<file path="src/rtl/shift_sequencer_if.sv">
// Start/Busy/Done handshake bundle between the control unit and the shift sequencer.
// master = control unit (drives Start/InData/ShAmt/Dir[/Arith]); slave = shift_sequencer.
interface shift_sequencer_if #(
    parameter int WIDTH = 32
);
    logic             Start;
    logic [WIDTH-1:0] InData;
    logic [4:0]       ShAmt;
    logic             Dir;
`ifdef SHIFT_ARITH_EN
    logic             Arith;
`endif
    logic             Busy;
    logic             Done;
    logic [WIDTH-1:0] OutData;

`ifdef SHIFT_ARITH_EN
    modport master (
        output Start, InData, ShAmt, Dir, Arith,
        input  Busy, Done, OutData
    );
    modport slave (
        input  Start, InData, ShAmt, Dir, Arith,
        output Busy, Done, OutData
    );
`else
    modport master (
        output Start, InData, ShAmt, Dir,
        input  Busy, Done, OutData
    );
    modport slave (
        input  Start, InData, ShAmt, Dir,
        output Busy, Done, OutData
    );
`endif
endinterface

</file>
<file path="src/rtl/shift_sequencer.sv">
// Multi-cycle shifter: one shift-by-2 stage (plus a final shift-by-1 for odd amounts)
// iterated over several cycles, driven through a Start/Busy/Done handshake.
// Ports: CLK, Reset (sync, active-high), bus (shift_sequencer_if.slave):
//   Start/InData/ShAmt/Dir in, Busy/Done/OutData out.
// Optional macro SHIFT_ARITH_EN adds bus.Arith for sign-filling right shifts.
module shift_sequencer #(
    parameter int WIDTH = 32
) (
    input  logic            CLK,
    input  logic            Reset,
    shift_sequencer_if.slave bus
);

    typedef enum logic [1:0] {
        IDLE = 2'd0,
        RUN  = 2'd1,
        DONE = 2'd2
    } state_t;

    state_t           state;
    state_t           state_nxt;
    logic [WIDTH-1:0] data;
    logic [WIDTH-1:0] data_shift;
    logic [4:0]       rem;
    logic [4:0]       rem_nxt;
    logic             dir;
    logic             fill;

`ifdef SHIFT_ARITH_EN
    logic arith;
    // An arithmetic right shift never changes the MSB, so the live
    // register MSB equals the latched operand's sign bit.
    assign fill = dir & arith & data[WIDTH-1];
`else
    assign fill = 1'b0;
`endif

    // State register
    always_ff @(posedge CLK) begin
        if (Reset) begin
            state <= IDLE;
        end else begin
            state <= state_nxt;
        end
    end

    // Remaining count after this cycle's step
    always_comb begin
        rem_nxt = 5'd0;
        if (rem >= 5'd2) begin
            rem_nxt = rem - 5'd2;
        end
    end

    // Next-state logic
    always_comb begin
        state_nxt = state;
        unique case (state)
            IDLE: begin
                if (bus.Start) begin
                    state_nxt = (bus.ShAmt != 5'd0) ? RUN : DONE;
                end
            end
            RUN: begin
                if (rem_nxt == 5'd0) begin
                    state_nxt = DONE;
                end
            end
            DONE: begin
                state_nxt = IDLE;
            end
            default: begin
                state_nxt = IDLE;
            end
        endcase
    end

    // Output logic
    always_comb begin
        bus.Busy    = (state == RUN) || (state == DONE);
        bus.Done    = (state == DONE);
        bus.OutData = data;
    end

    // One step of the shift datapath: by 2 unless only one bit is left
    always_comb begin
        data_shift = data;
        if (rem >= 5'd2) begin
            if (dir) begin
                data_shift = {{2{fill}}, data[WIDTH-1:2]};
            end else begin
                data_shift = {data[WIDTH-3:0], 2'b00};
            end
        end else if (rem == 5'd1) begin
            if (dir) begin
                data_shift = {fill, data[WIDTH-1:1]};
            end else begin
                data_shift = {data[WIDTH-2:0], 1'b0};
            end
        end
    end

    // Working register, remaining count and latched controls
    always_ff @(posedge CLK) begin
        if (Reset) begin
            data  <= '0;
            rem   <= 5'd0;
            dir   <= 1'b0;
`ifdef SHIFT_ARITH_EN
            arith <= 1'b0;
`endif
        end else begin
            unique case (state)
                IDLE: begin
                    if (bus.Start) begin
                        data  <= bus.InData;
                        rem   <= bus.ShAmt;
                        dir   <= bus.Dir;
`ifdef SHIFT_ARITH_EN
                        arith <= bus.Arith;
`endif
                    end
                end
                RUN: begin
                    data <= data_shift;
                    rem  <= rem_nxt;
                end
                default: begin
                end
            endcase
        end
    end

endmodule

</file>
<file path="src/flat_wrapper.sv">
// flat-port wrapper written by rule: the top's interface ports become plain ports
module shift_sequencer_flat 
#(
    parameter int WIDTH = 32
)
  (CLK, Reset, bus_Start, bus_InData, bus_ShAmt, bus_Dir, bus_Busy, bus_Done, bus_OutData);
  shift_sequencer_if #(.WIDTH(WIDTH)) bus_i ();
  input  logic CLK;
  input  logic Reset;
  input wire logic [$bits(bus_i.Start)-1:0] bus_Start;
  input wire logic [$bits(bus_i.InData)-1:0] bus_InData;
  input wire logic [$bits(bus_i.ShAmt)-1:0] bus_ShAmt;
  input wire logic [$bits(bus_i.Dir)-1:0] bus_Dir;
  output wire logic [$bits(bus_i.Busy)-1:0] bus_Busy;
  output wire logic [$bits(bus_i.Done)-1:0] bus_Done;
  output wire logic [$bits(bus_i.OutData)-1:0] bus_OutData;
  assign bus_i.Start = bus_Start;
  assign bus_i.InData = bus_InData;
  assign bus_i.ShAmt = bus_ShAmt;
  assign bus_i.Dir = bus_Dir;
  assign bus_Busy = bus_i.Busy;
  assign bus_Done = bus_i.Done;
  assign bus_OutData = bus_i.OutData;
  shift_sequencer #(.WIDTH(WIDTH)) u_core (.CLK(CLK), .Reset(Reset), .bus(bus_i));
endmodule
</file>
<file path="config.mk">
export PLATFORM = ihp-sg13g2
export DESIGN_NAME = shift_sequencer_flat
export DESIGN_NICKNAME = d
export VERILOG_FILES = /design/src/rtl/shift_sequencer_if.sv /design/src/rtl/shift_sequencer.sv /design/src/flat_wrapper.sv
export SDC_FILE = /design/constraint.sdc
export NUM_CORES = 1
export LEC_CHECK = 0
export ABC_AREA = 0
export BUFFER_PORTS_ARGS = -buffer_cell sg13g2_buf_2
export CORE_UTILIZATION = 44
export CTS_BUF_LIST = sg13g2_buf_16
export DETAILED_ROUTE_END_ITERATION = 8
export GPL_TIMING_DRIVEN = 0
export PLACE_DENSITY = 0.75
export SKIP_LAST_GASP = 1
export SYNTH_ARGS = -nofsm -noshare
export SYNTH_HDL_FRONTEND = slang
export SYNTH_SLANG_ARGS = --single-unit
</file>
<file path="constraint.sdc">
create_clock -name CLK -period 1.47 [get_ports CLK]
set_clock_uncertainty 0.2 [all_clocks]
set_input_delay 0.147 -clock CLK [delete_from_list [all_inputs] [get_ports CLK]]
set_output_delay 0.147 -clock CLK [all_outputs]
set_load 0.1 [all_outputs]
</file>
==> results of run 1 <==
-- logic make-up (layout without fill, tap and decap cells) --
group,Yosys count,in the layout
flops,40,40
simple gates,100,100
compound gates,94,94
other cells,1,40
buf+inv,36,170
mux,34,34
-- flip-flops by register name, indices dropped and copies added, names as in the netlist --
| register | count |
|---|---|
| u_core.bus.OutData | 32 |
| u_core.rem | 5 |
| u_core.dir | 1 |
| u_core.state | 2 |
-- worst max path at each step --
| stage | startpoint | endpoint |
|---|---|---|
| global route | u_core.rem[3] | u_core.bus.OutData[9] |
| detailed placement | u_core.rem[1] | u_core.bus.OutData[19] |
| global placement | u_core.state[0] | u_core.bus.OutData[12] |
| CTS | u_core.rem[3] | u_core.bus.OutData[16] |
| finish | u_core.rem[3] | u_core.bus.OutData[9] |
| floorplan | u_core.state[1] | bus_Busy |
-- layout make-up --
| type | instances | area, um^2 | area share, % |
|---|---|---|---|
| clock buffers | 9 | 408.2 | 5.486 |
| multi-input cells | 228 | 2916 | 39.19 |
| inverters | 6 | 38.10 | 0.5121 |
| tie cells | 40 | 290.3 | 3.901 |
| flip-flops and latches | 40 | 1969 | 26.46 |
| repair buffers | 126 | 1403 | 18.85 |
| plain buffers | 29 | 417.3 | 5.608 |
-- per-layer routing --
metal   track usage, %  routed length [um]
Metal4          0.6786                 951
Metal2           23.03                6968
Metal3           13.37                5908
Metal5               0                   0
-- placed cells by master (no fill, tap or decap), drive strengths merged --
master       synthesis  final
tiehi                1     40
nand4                5      5
nor2b                4      4
nand2               20     20
a22oi                4      4
nand2b              19     19
nor3                 4      4
inv                  6      6
buf                 30    159
nand3               14     14
dfrbpq              40     40
mux2                20     20
a21o                 2      2
a221oi              36     36
and2                 6      6
mux4                14     14
nor2                13     13
o21ai               31     31
nor4                 3      3
or4                  1      1
and3                 1      1
nand3b              10     10
a21oi               21     21
dlygate4sd3          0      5
-- worst max-delay path: cells and delay by family, from the launching register on --
kind            cells  cell delay [ps]
flops               1              180
simple gates        2              330
buf+inv             4              410
compound gates      2              260
-- where the power goes --
group          internal (mW)  switching (mW)  total (mW)
Sequential              1.64           0.119        1.76
Combinational          0.702           0.838        1.54
Clock                  0.888           0.353        1.24
Total                   3.23            1.31        4.54
-- cells in the mapped netlist (7+ instances only) --
master and count:
nand2_1 20, buf_2 7, dfrbpq_1 40, mux2_1 20, nand3_1 14, nand2b_1 19, buf_1 14, nor2_1 12
a221oi_1 36, a21oi_1 21, nand3b_1 10, mux4_1 14, o21ai_1 31
-- per-stage QoR --
step	cells	util, %	setup WS (ps)
floorplan	344	-	38.26
global route	478	64.81	-103.9
global placement	418	53.67	-46.76
finish	478	64.81	-34.50
CTS	468	62.42	-66.54
detailed placement	444	55.31	-532.4
-- what timing repair did --
action | in CTS | in global routing
endpoints found under the setup margin | 34 | 35
endpoints found under the hold margin | 5 | 0
setup buffers | 10 | 13
hold buffers | 5 | 0
gates resized for setup | 45 | 26
pin swaps | 8 | 18
==> impl_metrics.tcl, run 1 <==
set metrics [dict create \
    status "finished with violations" \
    cp.required_ps 1290 \
    netlist.area_leader.share_pct 37.66 \
    postPlaceCellArea_um2 6350 \
    hold_violations 0 \
    critPathMaxFanout 8 \
    end_kind "flip-flop" \
    finalCritPeriodShare_pct 102.3 \
    place_congestion 0.5002 \
    vias 3053 \
    clkTransAtPathRegs_ps 20 \
    fmax_mhz 664.7 \
    tightest_slew_ps 381.4 \
    total_power_mw 4.540 \
    nFillCells 565 \
    reg2regPathDepth 8 \
    start_util_pct 45.32 \
    worstSetupPathType "reg2reg" \
    cts.path.max_buffers 2 \
    power.density_nw_per_um2 610.2 \
    num_antenna_cells 0 \
    ant_nets 0 \
    grt_overflow 0 \
    worstPathArrival_ps 1320 \
    clock_tree.root_cell "buf_16" \
    synthSimpleGateAreaFrac_pct 17.71 \
    synthToLayoutAreaGrowth_pct 42.99 \
    ys_top_cells_by_area "dfrbpq_1 (38%), mux4_1 (10%), a221oi_1 (10%), mux2_1 (7.0%), o21ai_1 (5.4%)" \
    drv_fanout 0 \
    core_area_um2 11480 \
    min_from "bus_InData[31]" \
    fp.dieArea_um2 20660 \
    yosys_warnings 1 \
    rsz0062_at_grt "yes" \
    vdd_drop_max_mv 8.363 \
    clkLatencyLatePin_ps 160 \
    route.detailed.drc 0 \
    first_global_vias 2999 \
    antenna_found_initial 0 \
    ios 75 \
    synth_cells 305 \
    die_w_um 143.8 \
    synth_area_leader_cell "dfrbpq_1" \
    drv_slew 0 \
    cp_slowest_cell "or4_1" \
    fin_tns_setup_ps -88.04 \
    yosysSeqAreaShare_pct 37.66 \
    vias_per_cell 6.387 \
    taps 0 \
    synth.distinct_cells 28 \
    slew_headroom_pct 84.79 \
    synth-seq-cells 40 \
    max_stage_delay_ps 230 \
    r2r_end "u_core.bus.OutData[9]" \
    port-buffer-count 74 \
    clock_sinks 40 \
    crit_chain "buf_1 -> or4_1 -> buf_8 -> nor2_2 -> buf_8 -> buf_4 -> a221oi_1 -> a221oi_1" \
    hold_path_end "u_core.bus.OutData[31]" \
    cts_tree "done" \
    grt.total_usage_pct 8.970 \
    design_area_um2 7441 \
    r2r_start "u_core.rem[3]" \
    final_nets 521 \
    final.min_clock_period_ps 1505 \
    setup_viol 8 \
    violations "setup timing" \
    setup_slack_ps -34.50 \
    ff2ff_setup_slack_ps -30 \
    routed_wirelength_um 13830 \
    grt_max_degree 9 \
    dr.pass1.iters 5 \
    synthXorXnorAreaFrac_pct 0 \
    drive_gt1_share_pct 28.03 \
    netlist_area_um2 5204 \
    cap_violations 0 \
    rows 28 \
    wl_per_cell_um 28.93 \
    synth_comb_area_leader "compound AO/OA/AOI/OAI gates" \
    ys.flop_type "dfrbpq_1" \
    die_h_um 143.8 \
    hold_class "in2reg" \
    timing.hold.ws_ps 16.24 \
    drtIter0Drc 282 \
    syn_area_per_cell_um2 17.06 \
    cts-buffers-inserted 9 \
    p_leak_nw 314.7 \
    synth_compound_area_share_pct 20.43 \
    synthMuxAreaShare_pct 17.23 \
    place_hpwl_um 10280 \
    worst_setup_path_start_kind "flip-flop" \
    htreeDepth 3 \
    grt_pass1_wl_um 20580 \
    worstHoldPathCells 3 \
]
(Power assumes the default switching activity.)
==> inputs of run 2 (changes only) <==
--- a/config.mk
+++ b/config.mk
@@ -11,7 +11,7 @@
 export CTS_BUF_LIST = sg13g2_buf_16
 export DETAILED_ROUTE_END_ITERATION = 8
 export GPL_TIMING_DRIVEN = 0
-export PLACE_DENSITY = 0.75
+export PLACE_DENSITY = 0.67
 export SKIP_LAST_GASP = 1
 export SYNTH_ARGS = -nofsm -noshare
 export SYNTH_HDL_FRONTEND = slang
==> run 2 against run 1 <==
Against the previous run: the run still ends with setup timing unresolved; via count increased by 0.23%; register-to-register slack worse by 60 ps; routed wire length about the same; sequential power about the same; sequential share of layout area increased by 0.39 points; maximum frequency decreased by 3.6%; non-clock buffer count decreased by 2; power fell by 0.19%; flip-flop and latch count is the same; clock power about the same; combinational power barely moved; design area down 1.4%.
==> impl_metrics.tcl, run 2 (same netlist as run 1, synthesis figures left out) <==
set metrics [dict create \
    routed_wirelength_um 13820 \
    layout_common_cells "buf_2 (85), buf_1 (40), tiehi (40), a221oi_1 (36), dfrbpq_1 (34)" \
    cts_tree "done" \
    preCtsSetupSlack_ps -576.6 \
    antenna_found_initial 0 \
    routedLengthmetal2_um 7000 \
    clock_sinks 40 \
    fmax_mhz 640.6 \
    worst_setup_path_start_kind "flip-flop" \
    multi_input_comb_area_um2 2890 \
    fp.dieArea_um2 20660 \
    clkLatencyLatePin_ps 160 \
    finalCritPeriodShare_pct 106.2 \
    ios 75 \
    fin_util_pct 63.92 \
    drive_gt1_share_pct 26.89 \
    violations "setup timing" \
    cp_slowest_cell "dfrbpq_2" \
    grt.total_usage_pct 9.173 \
    crit_top_cell "buf_16" \
    htreeDepth 3 \
    ant_nets 0 \
    core_area_um2 11480 \
    first_global_vias 3091 \
    cp.required_ps 1280 \
    regArea_um2 1970 \
    tightest_slew_ps 399.5 \
    critical-path-top-delay-family "buffers and inverters" \
    critPathMaxFanout 8 \
    largest_reg_flops 32 \
    final_nets 519 \
    design_area_um2 7339 \
    vdd_drop_max_mv 7.450 \
    grt_pass1_wl_um 21180 \
    crit_chain "nor4_2 -> buf_2 -> buf_16 -> a221oi_1 -> buf_4 -> buf_16 -> buf_16 -> buf_16 -> nand2b_1 -> a221oi_1" \
    dr.pass1.iters 4 \
    taps 0 \
    place_hpwl_um 10370 \
    slew_headroom_pct 84.07 \
    nFillCells 583 \
    cts-buffers-inserted 9 \
    cap_violations 0 \
    vias 3060 \
    die_h_um 143.8 \
    hold_violations 0 \
    die_w_um 143.8 \
    fin_cells 476 \
    vias_per_cell 6.429 \
    drv_slew 0 \
    place_congestion 0.5061 \
    start_util_pct 45.32 \
    drtIter0Drc 207 \
    hold_class "in2reg" \
    wl_metal3_um 6031 \
    grt_max_degree 9 \
    end_kind "flip-flop" \
    p_leak_nw 315.4 \
    route.detailed.drc 0 \
    setup_slack_ps -91.07 \
    final.min_clock_period_ps 1561 \
    worstSetupPathType "reg2reg" \
    port-buffer-count 74 \
    timing.hold.ws_ps 21.72 \
    total_power_mw 4.532 \
    fin_tns_setup_ps -1201 \
    num_antenna_cells 0 \
    drv_fanout 0 \
    postPlaceCellArea_um2 6350 \
    clkTransAtPathRegs_ps 20 \
    dr_wl_metal4_um 788 \
    setup_viol 27 \
    max_stage_delay_ps 190 \
    crit_buf_inv 6 \
    worstPathArrival_ps 1380 \
    grt_overflow 0 \
    cts.path.max_buffers 2 \
    synthToLayoutAreaGrowth_pct 41.04 \
    dp_cells 444 \
    wl_per_cell_um 29.04 \
    rsz0062_at_grt "yes" \
    status "finished with violations" \
    clock_tree.root_cell "buf_16" \
    final_common_cell "buf_2" \
    rows 28 \
    power.density_nw_per_um2 617.5 \
]
[run 2: changes by cell type in the layout (fill, tap and decap cells not counted), moves of 2 or more]
cell,change
a21oi_1,+2
a21oi_2,-2
buf_2,+2
buf_8,-4
[run 2: area by class of cell]
| type | instances | area share (%) |
|---|---|---|
| multi-input combinational | 228 | 39.38 |
| sequential | 40 | 26.85 |
| timing repair buffer | 126 | 18.96 |
| clock buffer | 9 | 5.562 |
| buffer | 27 | 4.821 |
| tie | 40 | 3.955 |
| inverter | 6 | 0.4697 |
[run 2: worst min-delay path, delay by kind of cell]
family	cells	cell delay (ps)
compound gates	2	140
buf+inv	1	60
[run 2: metal layers]
metal | track usage (%) | share of wire (%) | vias up
Metal4 | 0.5202 | 5.7 | 2
Metal3 | 14.12 | 44 | 119
Metal5 | 0 | 0 | -
Metal2 | 23.14 | 51 | 1408
Metal1 | - | - | 1531
[run 2: power by group]
group	total, mW	switching, mW	internal [mW]
registers	1.76	0.120	1.64
logic	1.52	0.834	0.690
clock network	1.25	0.357	0.888
[run 2: worst paths after layout]
kind                               start                endpoint  slack [ps]  cells past startpoint
setup / recovery           u_core.rem[1]  u_core.bus.OutData[11]         -90                     10
hold / removal             bus_InData[0]   u_core.bus.OutData[0]          20                      3
setup reg to reg           u_core.rem[1]  u_core.bus.OutData[11]         -90                     10
hold reg to reg   u_core.bus.OutData[30]  u_core.bus.OutData[30]         150                      2
[run 2: repair_timing]
action,in CTS,in global routing
setup buffers,19,1
hold buffers,6,0
pin swaps,9,5
endpoints found under the hold margin,6,0
gates resized for setup,54,2
gates cloned,0,0
endpoints found under the setup margin,35,34
==> inputs of run 3 (changes only) <==
--- a/config.mk
+++ b/config.mk
@@ -8,7 +8,6 @@
 export ABC_AREA = 0
 export BUFFER_PORTS_ARGS = -buffer_cell sg13g2_buf_2
 export CORE_UTILIZATION = 44
-export CTS_BUF_LIST = sg13g2_buf_16
 export DETAILED_ROUTE_END_ITERATION = 8
 export GPL_TIMING_DRIVEN = 0
 export PLACE_DENSITY = 0.67
==> run 3 against run 2 <==
Against the previous run: the run still ends with setup timing unresolved; power fell by 16%; first-iteration DRC count rose by 33%; flip-flop and latch count is the same; combinational power grew 4%; maximum frequency down 3.3%; non-clock buffer count is 33 higher; sequential power barely moved; routed wire length is 3.0% higher.
==> impl_metrics.tcl, run 3 (same netlist as run 1, synthesis figures left out) <==
set metrics [dict create \
    ff2ff_setup_slack_ps -140 \
    grt_overflow 0 \
    setup_viol 30 \
    drive_gt1_share_pct 25.54 \
    critPathMaxFanout 8 \
    crit_top_cell "buf_16" \
    power.density_nw_per_um2 502.3 \
    largest_reg_flops 32 \
    clkLatencyLatePin_ps 230 \
    ios 75 \
    hold_class "in2reg" \
    design_area_um2 7575 \
    final_common_cell "buf_2" \
    grt_pass1_wl_um 21800 \
    layout_common_cells "buf_2 (88), buf_1 (40), tiehi (40), dlygate4sd3_1 (37), a221oi_1 (36)" \
    place_hpwl_um 10370 \
    hold_violations 0 \
    fin_util_pct 65.98 \
    cts.path.max_buffers 2 \
    cap_violations 0 \
    fp.dieArea_um2 20660 \
    drv_slew 0 \
    vias 3178 \
    crit_chain "nor4_2 -> buf_2 -> buf_16 -> a221oi_1 -> buf_4 -> buf_16 -> buf_2 -> buf_8 -> buf_16 -> nand3_1 -> o21ai_1" \
    grt_max_degree 9 \
    place_congestion 0.5061 \
    taps 0 \
    antenna_found_initial 0 \
    dr.pass1.iters 4 \
    core_area_um2 11480 \
    crit_buf_inv 7 \
    rsz0062_at_grt "yes" \
    drtIter0Drc 275 \
    setup_slack_ps -144.8 \
    port-buffer-count 74 \
    fin_cells 509 \
    cts_tree "done" \
    final_nets 552 \
    ant_nets 0 \
    cts-buffers-inserted 9 \
    tightest_slew_ps 409.9 \
    final.min_clock_period_ps 1615 \
    first_global_vias 3238 \
    vias_per_cell 6.244 \
    num_antenna_cells 0 \
    fmax_mhz 619.3 \
    die_w_um 143.8 \
    slew_headroom_pct 83.65 \
    clock_sinks 40 \
    rows 28 \
    max_stage_delay_ps 200 \
    start_util_pct 45.32 \
    fin_tns_setup_ps -2508 \
    cp.required_ps 1370 \
    route.detailed.drc 0 \
    status "finished with violations" \
    clkTransAtPathRegs_ps 40 \
    die_h_um 143.8 \
    worst_setup_path_start_kind "flip-flop" \
    worstSetupPathType "reg2reg" \
    path_depth 11 \
    worstHoldPathCells 4 \
    postPlaceCellArea_um2 6350 \
    worstPathArrival_ps 1510 \
    drv_fanout 0 \
    p_leak_nw 302.0 \
    reg2regPathDepth 11 \
    end_kind "flip-flop" \
    cp_slowest_cell "dfrbpq_2" \
    synthToLayoutAreaGrowth_pct 45.57 \
    violations "setup timing" \
    clock_tree.root_cell "buf_4" \
    dp_cells 444 \
    htreeDepth 3 \
    wl_per_cell_um 27.97 \
    grt.total_usage_pct 9.341 \
    vdd_drop_max_mv 3.389 \
    critical-path-top-delay-family "buffers and inverters" \
    routed_wirelength_um 14240 \
    finalCritPeriodShare_pct 109.8 \
]
[run 3: cell count changes in the layout (fill, tap and decap cells not counted)]
| cell | previous run | this run |
|---|---|---|
| a21o_2 | 1 | 0 |
| a21o_1 | 1 | 2 |
| nand2b_2 | 0 | 1 |
| nand2b_1 | 19 | 18 |
| buf_4 | 7 | 16 |
| buf_16 | 15 | 6 |
| dlygate4sd3_1 | 6 | 37 |
| buf_8 | 9 | 8 |
| buf_2 | 85 | 88 |
[run 3: cell type report]
type	instances	area [um^2]
inverters	6	34.47
flip-flops and latches	40	1970
clock buffers	9	130.6
multi-input cells	228	2894
repair buffers	158	1901
tie cells	40	290.3
plain buffers	28	353.8
fillers	569	3906
[run 3: repair_timing]
| item | 4_1_cts | 5_1_grt |
|---|---|---|
| endpoints found under the setup margin | 35 | 35 |
| gates cloned | 0 | 0 |
| resized for setup | 44 | 13 |
| hold buffers | 37 | 0 |
| hold endpoints to repair | 36 | 0 |
| setup buffers | 16 | 5 |
| pin swaps | 10 | 16 |
[run 3: tightest hold or removal path: stages]
cell and delay (ps):
buf_2 60, nand3_1 40, a21o_1 100, a21oi_1 60
[run 3: power by group]
group	internal, mW	switching, mW
Sequential	1.63	0.120
Combinational	0.732	0.844
Clock	0.224	0.249
[run 3: final timing paths]
kind	end	start
setup reg to reg	u_core.bus.OutData[1]	u_core.rem[1]
setup / recovery	u_core.bus.OutData[1]	u_core.rem[1]
hold reg to reg	u_core.bus.OutData[30]	u_core.bus.OutData[30]
hold / removal	u_core.rem[2]	bus_ShAmt[2]
[run 3: routing by layer]
layer	vias to the layer above	track usage, %	wire length [um]	part of all wire, %
Metal4	2	0.7012	678	4.8
Metal3	106	14.07	6094	43
Metal5	-	0	1	0.0070
Metal2	1473	23.80	7461	52
Metal1	1597	-	-	-
[run 3: metrics by stage]
| step | power (mW) | worst slack [ps] | hold slack (ps) |
|---|---|---|---|
| 2_1_floorplan | 2.754 | 38.26 | 52.76 |
| 3_3_place_gp | 3.027 | -90.87 | 142.2 |
| 3_5_place_dp | 3.087 | -576.6 | 146.8 |
| 4_1_cts | 3.770 | -87.30 | 22.77 |
| 5_1_grt | 3.965 | -208.8 | 29.93 |
| 6_report | 3.805 | -144.8 | 35.39 |
